[config.mk]
export PLATFORM = asap7
export DESIGN_NAME = queue_uart_tx
export DESIGN_NICKNAME = d
export VERILOG_FILES = /design/src/rtl/queue_uart_tx.sv
export SDC_FILE = /design/constraint.sdc
export NUM_CORES = 1
export LEC_CHECK = 0
export BUFFER_PORTS_ARGS = -buffer_cell BUFx2_ASAP7_75t_R
export CELL_PAD_IN_SITES_DETAIL_PLACEMENT = 1
export CELL_PAD_IN_SITES_GLOBAL_PLACEMENT = 1
export CORE_ASPECT_RATIO = 1.25
export CORE_MARGIN = 2.5
export CORE_UTILIZATION = 34
export CORNER = TC
export CTS_BUF_LIST = BUFx4_ASAP7_75t_R
export DETAILED_ROUTE_END_ITERATION = 6
export PLACE_DENSITY = 0.73
export SLEW_MARGIN = 25
export SYNTH_ARGS = -nofsm -noshare
export SYNTH_HDL_FRONTEND = slang
export SYNTH_SLANG_ARGS = --single-unit
[constraint.sdc]
# times in ps, capacitances in fF
create_clock -name Clk_i -period 220 [get_ports Clk_i]
set_input_delay 44 -clock Clk_i [delete_from_list [all_inputs] [get_ports Clk_i]]
set_output_delay 44 -clock Clk_i [all_outputs]
set_load 1 [all_outputs]
[src/rtl/queue_uart_tx.sv]
// queue_uart_tx: drains the byte queue and sends each byte as an 8N1 UART frame
module queue_uart_tx #(
    parameter int CLKS_PER_BIT = 4,
    parameter int DATA_W = 8
) (
    input  logic              Clk_i,
    input  logic              Rst_i,
    input  logic              Enable_i,
    input  logic              q_empty_i,
    input  logic [DATA_W-1:0] q_data_i,
    output logic              q_en_o,
    output logic              q_rw_o,
    output logic              tx_o,
    output logic              busy_o
);
    localparam int BW = (CLKS_PER_BIT > 1) ? $clog2(CLKS_PER_BIT) : 1;
    localparam int CW = (DATA_W > 1) ? $clog2(DATA_W) : 1;
    localparam logic [BW-1:0] BAUD_LAST = BW'(CLKS_PER_BIT - 1);
    localparam logic [CW-1:0] BIT_LAST = CW'(DATA_W - 1);

    typedef enum logic [2:0] {IDLE, REQ, LOAD, START, DATA, STOP} state_t;

    state_t            state, n_state;
    logic [BW-1:0]     baud, n_baud;
    logic [CW-1:0]     bit_cnt, n_bit;
    logic [DATA_W-1:0] sh, n_sh;
    logic              n_tx;
    logic              baud_done;

    assign baud_done = (baud == BAUD_LAST);

    // next-state logic; outputs are derived from the next state so they can be registered
    always_comb begin
        n_state = state;
        n_baud  = baud;
        n_bit   = bit_cnt;
        n_sh    = sh;
        case (state)
            IDLE:    n_state = (Enable_i && !q_empty_i) ? REQ : IDLE;
            REQ:     n_state = LOAD;
            LOAD: begin
                n_sh    = q_data_i;
                n_baud  = '0;
                n_state = START;
            end
            START: begin
                n_baud  = baud_done ? '0 : baud + BW'(1);
                n_bit   = '0;
                n_state = baud_done ? DATA : START;
            end
            DATA: begin
                n_baud  = baud_done ? '0 : baud + BW'(1);
                n_sh    = baud_done ? sh >> 1 : sh;
                n_bit   = baud_done ? ((bit_cnt == BIT_LAST) ? '0 : bit_cnt + CW'(1)) : bit_cnt;
                n_state = (baud_done && bit_cnt == BIT_LAST) ? STOP : DATA;
            end
            STOP: begin
                n_baud  = baud_done ? '0 : baud + BW'(1);
                n_state = baud_done ? IDLE : STOP;
            end
            default: n_state = IDLE;
        endcase
        n_tx = (n_state == START) ? 1'b0 : (n_state == DATA) ? n_sh[0] : 1'b1;
    end

    // state, counters, shift register and registered outputs
    always_ff @(posedge Clk_i) begin
        if (Rst_i) begin
            state   <= IDLE;
            baud    <= '0;
            bit_cnt <= '0;
            sh      <= '0;
            tx_o    <= 1'b1;
            busy_o  <= 1'b0;
            q_en_o  <= 1'b0;
            q_rw_o  <= 1'b0;
        end else begin
            state   <= n_state;
            baud    <= n_baud;
            bit_cnt <= n_bit;
            sh      <= n_sh;
            tx_o    <= n_tx;
            busy_o  <= (n_state != IDLE);
            q_en_o  <= (n_state == REQ);
            q_rw_o  <= (n_state == REQ);
        end
    end
endmodule

# == Word-level counts from Yosys, hierarchy flattened ==
# Cells that the tools add are included.
# word_totals
reg_bits,19
out_inout_bits,4
elab_cells,46
inputBits,12
# classes
add_sub_neg,2
eq_ne,11
reduce_logical,11
mux,14
# ops
cell,count
3-bit one-hot mux with 6 select lines,1
8-bit one-hot mux with 2 select lines,1
3-bit == test (second input constant),4
3-bit two-way mux,4
3-bit by 2-bit == test with 1-bit output (second input constant),3
8-bit two-way mux,1
3-bit by 1-bit == test with 1-bit output (second input constant),2
3-bit one-hot mux with 2 select lines,1
2-bit nonzero test,3
1-bit two-way mux,4
2-bit one-hot mux with 2 select lines,1
2-bit AND reduction,2
3-bit by 1-bit adder with 3-bit output (second input constant),1
3-bit zero test,1
3-bit nonzero test,1
3-bit OR reduction,1
2-bit by 1-bit adder with 2-bit output (second input constant),1
2-bit == test (second input constant),1
1-bit logical AND,2
2-bit two-way mux,1
2-bit != test (second input constant),1
1-bit zero test,1

# == Longest topological paths before layout ==
# Gate-level depths: netlist of run 1.
# logic_depth
word_depth,7
ltp_mapped,7

# == Worst setup path before layout of run 1 ==
# No wires, ideal clock.
# synth_timing
path_kind,register to register
startpoint,reg state[2]
endpoint,reg sh[1]
t_arrival_ps,213.0
setup_time_ps,17.8
path_buffers,1
synth_period_minus_slack_ps,230.8
setup_slack_ps,-10.8
required_time_ps,202.2
path_stages_with_launch,6
cell_sequence,DFFHQNx1 > INVx1 > AND4x2 > BUFx6f > AO32x1 > OA21x2
# synth_between
elab_chain_cells,3
elab_cells_between_ends,6
classes_between,eq/ne (3); mux (1); reduce/logical (2)
# synth_rtl
element,line,rtl
from (decl),23,"state_t state, n_state;"
from (signal assigned),78,state <= n_state;
3-bit == test / 3-bit by 2-bit == test with 1-bit output (equally long branches),38,case (state)
2-bit != test (no source line) / 2-bit nonzero test (equally long branches),--,
2-bit AND reduction (no source line),--,
to (signal assigned),81,sh <= n_sh;
to (decl),26,"logic [DATA_W-1:0] sh, n_sh;"
# Parallel ways exist; a longest one is shown, timed or not.
# A chain may end at the register's enable or synchronous reset.

# == Final worst setup path of run 1 ==
# layout_timing
startpoint,reg state[2]
endpoint,reg tx_o
# layout_between
elab_chain_cells,5
elab_cells_between_ends,12
classes_between,eq/ne (7); mux (4); reduce/logical (1)
# layout_rtl
element,line,rtl
"3-bit == test, or another cell as far along",38,
3-bit one-hot mux with 6 select lines,38,
3-bit == test,63,n_tx = (n_state == START) ? 1'b0 : (n_state == DATA) ? n_sh[0] : 1'b1;
1-bit two-way mux,63,
1-bit two-way mux *,63,
to (signal assigned),82,tx_o <= n_tx;
to (decl),13,"output logic tx_o,"
# Every way passes the cells marked *; elsewhere a longest branch is shown, timed or not.

==> results of run 1 <==
==> worst max path at each step <==
| stage | startpoint | end | slack [ps] |
|---|---|---|---|
| after floorplan | state[2]$_SDFF_PP0_ | sh[2]$_SDFFE_PP0P_ | -4 |
| after detailed placement | baud[1]$_SDFFE_PP0P_ | sh[2]$_SDFFE_PP0P_ | -13 |
| after CTS | state[2]$_SDFF_PP0_ | sh[2]$_SDFFE_PP0P_ | -0.03 |
| after global placement | baud[1]$_SDFFE_PP0P_ | sh[2]$_SDFFE_PP0P_ | -8 |
| final | state[2]$_SDFF_PP0_ | tx_o$_SDFF_PP1_ | -0.5 |
| after global routing | baud[1]$_SDFFE_PP0P_ | sh[2]$_SDFFE_PP0P_ | -9 |
==> layer usage <==
layer | track usage (%) | vias up | part of all wire (%)
M1 | - | 477 | -
M2 | 5.62 | 604 | 36
M3 | 6.76 | 31 | 53
M4 | 1.81 | 8 | 8.7
M5 | 0.688 | 0 | 1.7
M6 | 0 | 0 | 0
M7 | 0 | - | 0
==> Yosys cell counts (all sizes together) <==
master,instances
OR3,6
NOR2,15
AND2,6
AND5,2
OR2,2
AND4,3
AOI21,5
INV,18
AO221,1
XOR2,1
OAI21,1
BUF,8
AOI22,5
XNOR2,1
OA211,1
DFFHQN,19
AO32,2
AO21,6
NAND2,6
AND3,3
OA21,11
OR4,3
==> cell type report <==
class	count	area (sq um)	share of cell area, %
Clock buffer	4	0.408	2.06
Inverter	18	0.802	4.04
Multi-Input combinational cell	80	8.53	43.0
Sequential cell	19	5.55	28.0
Tap cell	54	1.57	7.94
Timing Repair Buffer	33	2.96	14.9
==> logic make-up after synthesis <==
logic type | synth area share (%)
simple gates | 28.8
compound gates | 22.8
flops | 35.3
buf+inv | 11.1
xor+xnor | 2.04
==> metrics by stage <==
stage | setup slack (ps) | hold WS [ps] | power [mW] | utilization [%] | setup TNS [ps]
6_report | -0.508 | 14.4 | 0.219 | 45.4 | -0.704
4_1_cts | -0.0276 | 14.0 | 0.219 | 44.9 | -0.0276
5_1_grt | -8.54 | 12.6 | 0.226 | 45.4 | -55.3
3_5_place_dp | -12.6 | 58.5 | 0.158 | 43.1 | -110
3_3_place_gp | -8.08 | 56.9 | 0.157 | 43.1 | -52.4
2_1_floorplan | -3.69 | 51.1 | 0.149 | - | -12.5
==> registers in the layout, summed over array words and instances, names as in the netlist <==
register / count
tx_o: 1
busy_o: 1
baud: 2
state: 3
bit_cnt: 3
sh: 8
q_rw_o: 1
==> worst max-delay path, delay by kind of cell (launching register included) <==
family | cells | cell delay [ps]
AOI/OAI and AO/OA | 4 | 97
buffers and inverters | 1 | 28
DFF | 1 | 73
and+or+nand+nor | 1 | 10
==> power groups by stage <==
stage | clock network (mW) | logic (mW) | registers, mW
after CTS | 0.0652 | 0.0430 | 0.111
after detailed placement | 0 | 0.0428 | 0.115
after global placement | 0 | 0.0421 | 0.115
after floorplan | 0 | 0.0344 | 0.114
final | 0.0646 | 0.0435 | 0.111
after global routing | 0.0691 | 0.0456 | 0.111
==> what timing repair did <==
action | 4_1_cts | 5_1_grt
setup endpoints to repair | 11 | 11
pin swaps | 1 | 1
setup buffers | 3 | 1
gates resized for setup | 0 | 3
==> metrics, run 1 <==
drt first pass iters 2; ranking of synthesized cells by area DFFHQNx1 (35%), NOR2x1 (7.2%), OA21x2 (7.2%), INVx1 (5.0%), AOI22x1 (4.6%); global placement routability congestion 0.498; Min-Delay Path Depth 2; top cell type's share of synthesized area 35.3%; Hold Crit Endpoint state[0]$_SDFF_PP0_; worst reg2reg path depth 6; P_int ~0.16 mW; Max Buffers Root-to-Sink 2; Syn Std Cell Area between 15 and 20 sq um; # clock sinks 19; Post-DP Area 18.8 sq um; Post-CTS Hold Fix Bufs 0; r2r setup slk -0.5 ps; # setup viols final 2; DRT iter0 DRCs 12; H-tree Lvls 1; Port Buffer Count 15; Final Cycle Share 100%; routed length on M4 30 um; Post-route DRC 0; maximum VDD drop just over 0.002 V; failing checks negative setup slack; Final Instance Area 19.8 sq um; Slowest cell on crit path DFFHQNx1; drt total wl 346 um; startpoint types flop; Max Cap Viol 0; IO Count 16; FP Rows 27; switching pwr 0.0562 mW; CP peak stage delay 73 ps; Syn Nets 137; LEAKAGE 20.1 nW; Flop pwr share between 50% and 60%; Routed WL per cell around 1.7 um; root buffer cell BUFx4; die height 12.6 um; number of inserted diodes 0; crit-path cells BUFx6f > NOR2x1 > AO32x1 > OA21x2 > OA21x2 > AOI21x1; total number of vias 1,120; Setup CP Type reg -> reg; unrepaired setup endpoints after global routing yes; most frequent cells in the layout DFFHQNx1 (18), INVx1 (17), BUFx2 (15), BUFx3 (13); first-pass GRT wire length 568 um; Avg Cell Area, Syn 0.126 sq um; total track usage roughly 3.1%; final non-filler cell total 208; switching part of the total approximately 26%; commonest non-fill, non-tap cell in the layout DFFHQNx1; FF-to-FF Start state[2]$_SDFF_PP0_; cell taking the most area after synthesis DFFHQNx1; worst reg2reg endpoint tx_o$_SDFF_PP1_; Worst Skew about 2.2 ps; Final ANT Viol Nets 0; DR WL M3 183 um; max frequency 4.53 GHz; Overflow after GRT 0; most frequent CP cell OA21x2; setup ws final -0.508 ps; Post-Syn Instances 125; Core ar. 43.7 sq um; synth unique cells 27; combinational group share of total power 19.8%; type of the worst min-delay path in -> reg; M2 wire length 125 um; total CTS buffers 3; drt via density 5.38; Slew Limit Fails 0; Req. time, crit path ~260 ps; worst-margin pin slew 54.8 ps; layout net count approximately 170; sequential fraction of the synthesis area 35.3%; Worst slew margin 82.9%; Initial Utilization 35.9%; largest net degree at the start of global routing 11; die area 139 sq um; share of cells above drive strength 1 43.5%; Layout area overhead 26.4%; Final min period 221 ps; Crit. End Element flop; status finished with violations; worst-skew pair later-pin latency 52 ps; Fin. Hold Viols 0; Hold Startpoint Rst_i; power density over the cells 11,100 nW/um^2; Clock power frac 29.5%; CP max FO 5; synthesis-stage register bit count 19; clock slew at reported path FFs 22 ps; vias in the first global route 1,177; die span in x 11.1 um; dpl cells 200; fill count roughly 310; crit path DAT 262 ps; HPWL Detailed 278 um; CTS tree done; Yosys warnings 1
(Power assumes the default switching activity.)
==> run 2, diff against run 1 <==
--- a/config.mk
+++ b/config.mk
@@ -8,12 +8,12 @@
 export BUFFER_PORTS_ARGS = -buffer_cell BUFx2_ASAP7_75t_R
 export CELL_PAD_IN_SITES_DETAIL_PLACEMENT = 1
 export CELL_PAD_IN_SITES_GLOBAL_PLACEMENT = 1
-export CORE_ASPECT_RATIO = 1.25
 export CORE_MARGIN = 2.5
 export CORE_UTILIZATION = 34
 export CORNER = TC
 export CTS_BUF_LIST = BUFx4_ASAP7_75t_R
 export DETAILED_ROUTE_END_ITERATION = 6
+export HOLD_SLACK_MARGIN = 8.0
 export PLACE_DENSITY = 0.73
 export SLEW_MARGIN = 25
 export SYNTH_ARGS = -nofsm -noshare
==> run 2 against run 1 <==
Compared with the run above: the run still ends with negative setup slack unresolved; fmax fell by 0.21%; combinational power increased by 7.8%; clock skew barely moved; total power fell by 0.57%; sequential share of layout area is 0.36 points lower; worst hold slack got worse by 0.88 ps; global-route usage shrank 0.054 points; routed wire length shrank 3.2%; final area up 1.0%; largest cell class unchanged.
==> metrics, run 2 (synthesis gave the netlist of run 1 again) <==
status finished with violations; failing checks negative setup slack; Largest register FFs 8; Req. time, crit path approximately 260 ps; Min-Delay Path Depth 3; Final min period 221 ps; unrepaired setup endpoints after global routing yes; Initial Utilization 35.9%; # clock sinks 19; Max Cap Viol 0; HPWL Detailed roughly 270 um; vias in the first global route around 1,100; Setup CP Type reg -> reg; Overflow after GRT 0; drt total wl 335 um; Top reg by flops sh; drt via density 5.53; IO Count 16; H-tree Lvls 1; maximum VDD drop 0.00215 V; Fin. Hold Viols 0; Core ar. around 44 sq um; worst reg2reg endpoint tx_o$_SDFF_PP1_; r2r setup slk -1 ps; Final Cycle Share 100%; Port Buffer Count 15; Worst slew margin 79.8%; CP endpoint tx_o$_SDFF_PP1_; CP max FO 4; Layout area overhead 27.7%; startpoint types flop; LEAKAGE between 20 and 25 nW; DRT iter0 DRCs 18; largest net degree at the start of global routing 12; total track usage 3.04%; total CTS buffers 3; max frequency 4.53 GHz; Post-CTS Hold Fix Bufs 0; die span in x 11.8 um; Largest regs sh x8, bit_cnt x3, state x3; Routed WL per cell roughly 1.6 um; worst reg2reg path depth 6; crit path DAT 262 ps; Worst Skew around 2.2 ps; Post-route DRC 0; drt first pass iters 3; setup ws final -0.982 ps; type of the worst min-delay path in -> reg; Slew Limit Fails 0; die height 11.8 um; total number of vias about 1,200; most frequent cells in the layout DFFHQNx1 (19), BUFx3 (19), INVx1 (17), BUFx2 (15), NOR2x1 (12); Crit. Startpoint baud[1]$_SDFFE_PP0P_; Max Buffers Root-to-Sink 2; global placement routability congestion between 0.4 and 0.5; # setup viols final 1; die area roughly 140 sq um; layout net count 173; Final ANT Viol Nets 0; Placement Setup Slack -10.3 ps; FP Rows 24; first-pass GRT wire length about 530 um; Fin Hold WS 13.5 ps; power density over the cells 10,900 nW/um^2; root buffer cell BUFx4; fill count roughly 310; Crit. End Element flop; share of cells above drive strength 1 44.4%; clock slew at reported path FFs between 20 and 25 ps; number of inserted diodes 0; worst-margin pin slew 64.6 ps; CTS tree done; worst-skew pair later-pin latency 52 ps; FF-to-FF Start baud[1]$_SDFFE_PP0P_
-- run 2: critical path: stages, from the launching register on --
cell,delay [ps]
DFFHQNx1,60
BUFx3,27
OR2x2,27
AO32x1,30
OA21x2,28
OA21x2,26
AOI21x1,12
-- run 2: final cells by class --
cell class                      count  area (sq um)  area share, %
Clock buffer                        3         0.306           1.53
Inverter                           18         0.802           4.00
Timing Repair Buffer               38          3.34           16.7
Sequential cell                    19          5.54           27.7
Clock inverter                      1        0.0583          0.291
Multi-Input combinational cell     81          8.59           42.9
Tap cell                           48          1.40           6.99
-- run 2: per-layer routing --
layer | GRT usage, % | wire length, um
M4 | 1.21 | 19
M6 | 0 | 0
M5 | 2.10 | 27
M7 | 0 | 0
M3 | 5.70 | 152
M2 | 5.89 | 136
-- run 2: how the worst min path moves through the flow --
stage | start | endpoint | slack, ps
6_report | q_data_i[7] | sh[7]$_SDFFE_PP0P_ | 14
5_1_grt | q_data_i[7] | sh[7]$_SDFFE_PP0P_ | 13
4_1_cts | q_data_i[7] | sh[7]$_SDFFE_PP0P_ | 13
3_5_place_dp | bit_cnt[1]$_SDFFE_PP0P_ | bit_cnt[1]$_SDFFE_PP0P_ | 59
3_3_place_gp | bit_cnt[1]$_SDFFE_PP0P_ | bit_cnt[1]$_SDFFE_PP0P_ | 57
2_1_floorplan | Rst_i | busy_o$_SDFF_PP0_ | 51
-- run 2: repair_timing --
action,in CTS,in global routing
resized for setup,2,1
setup endpoints to repair,11,6
cloned,1,0
setup buffers,4,1
pin swaps,2,2
hold endpoints to repair,0,0
-- run 2: per-stage QoR --
stage,cells,total power [mW],setup TNS (ps),util (%),cell area (sq um)
after floorplan,125,0.149,-12.5,-,15.8
after global placement,198,0.160,-30.1,43.3,18.9
after detailed placement,198,0.161,-64.6,43.3,18.9
after CTS,207,0.219,-1.89,45.5,19.9
after global routing,208,0.225,-13.8,45.8,20.0
final,208,0.218,-0.982,45.8,20.0
-- run 2: report_power, final --
group	internal (mW)	total [mW]	leakage (nW)	switching [mW]
clock network	0.0260	0.0598	0.409	0.0338
logic	0.0252	0.0469	15.9	0.0217
registers	0.108	0.111	4.19	0.00322
total	0.159	0.218	20.5	0.0587
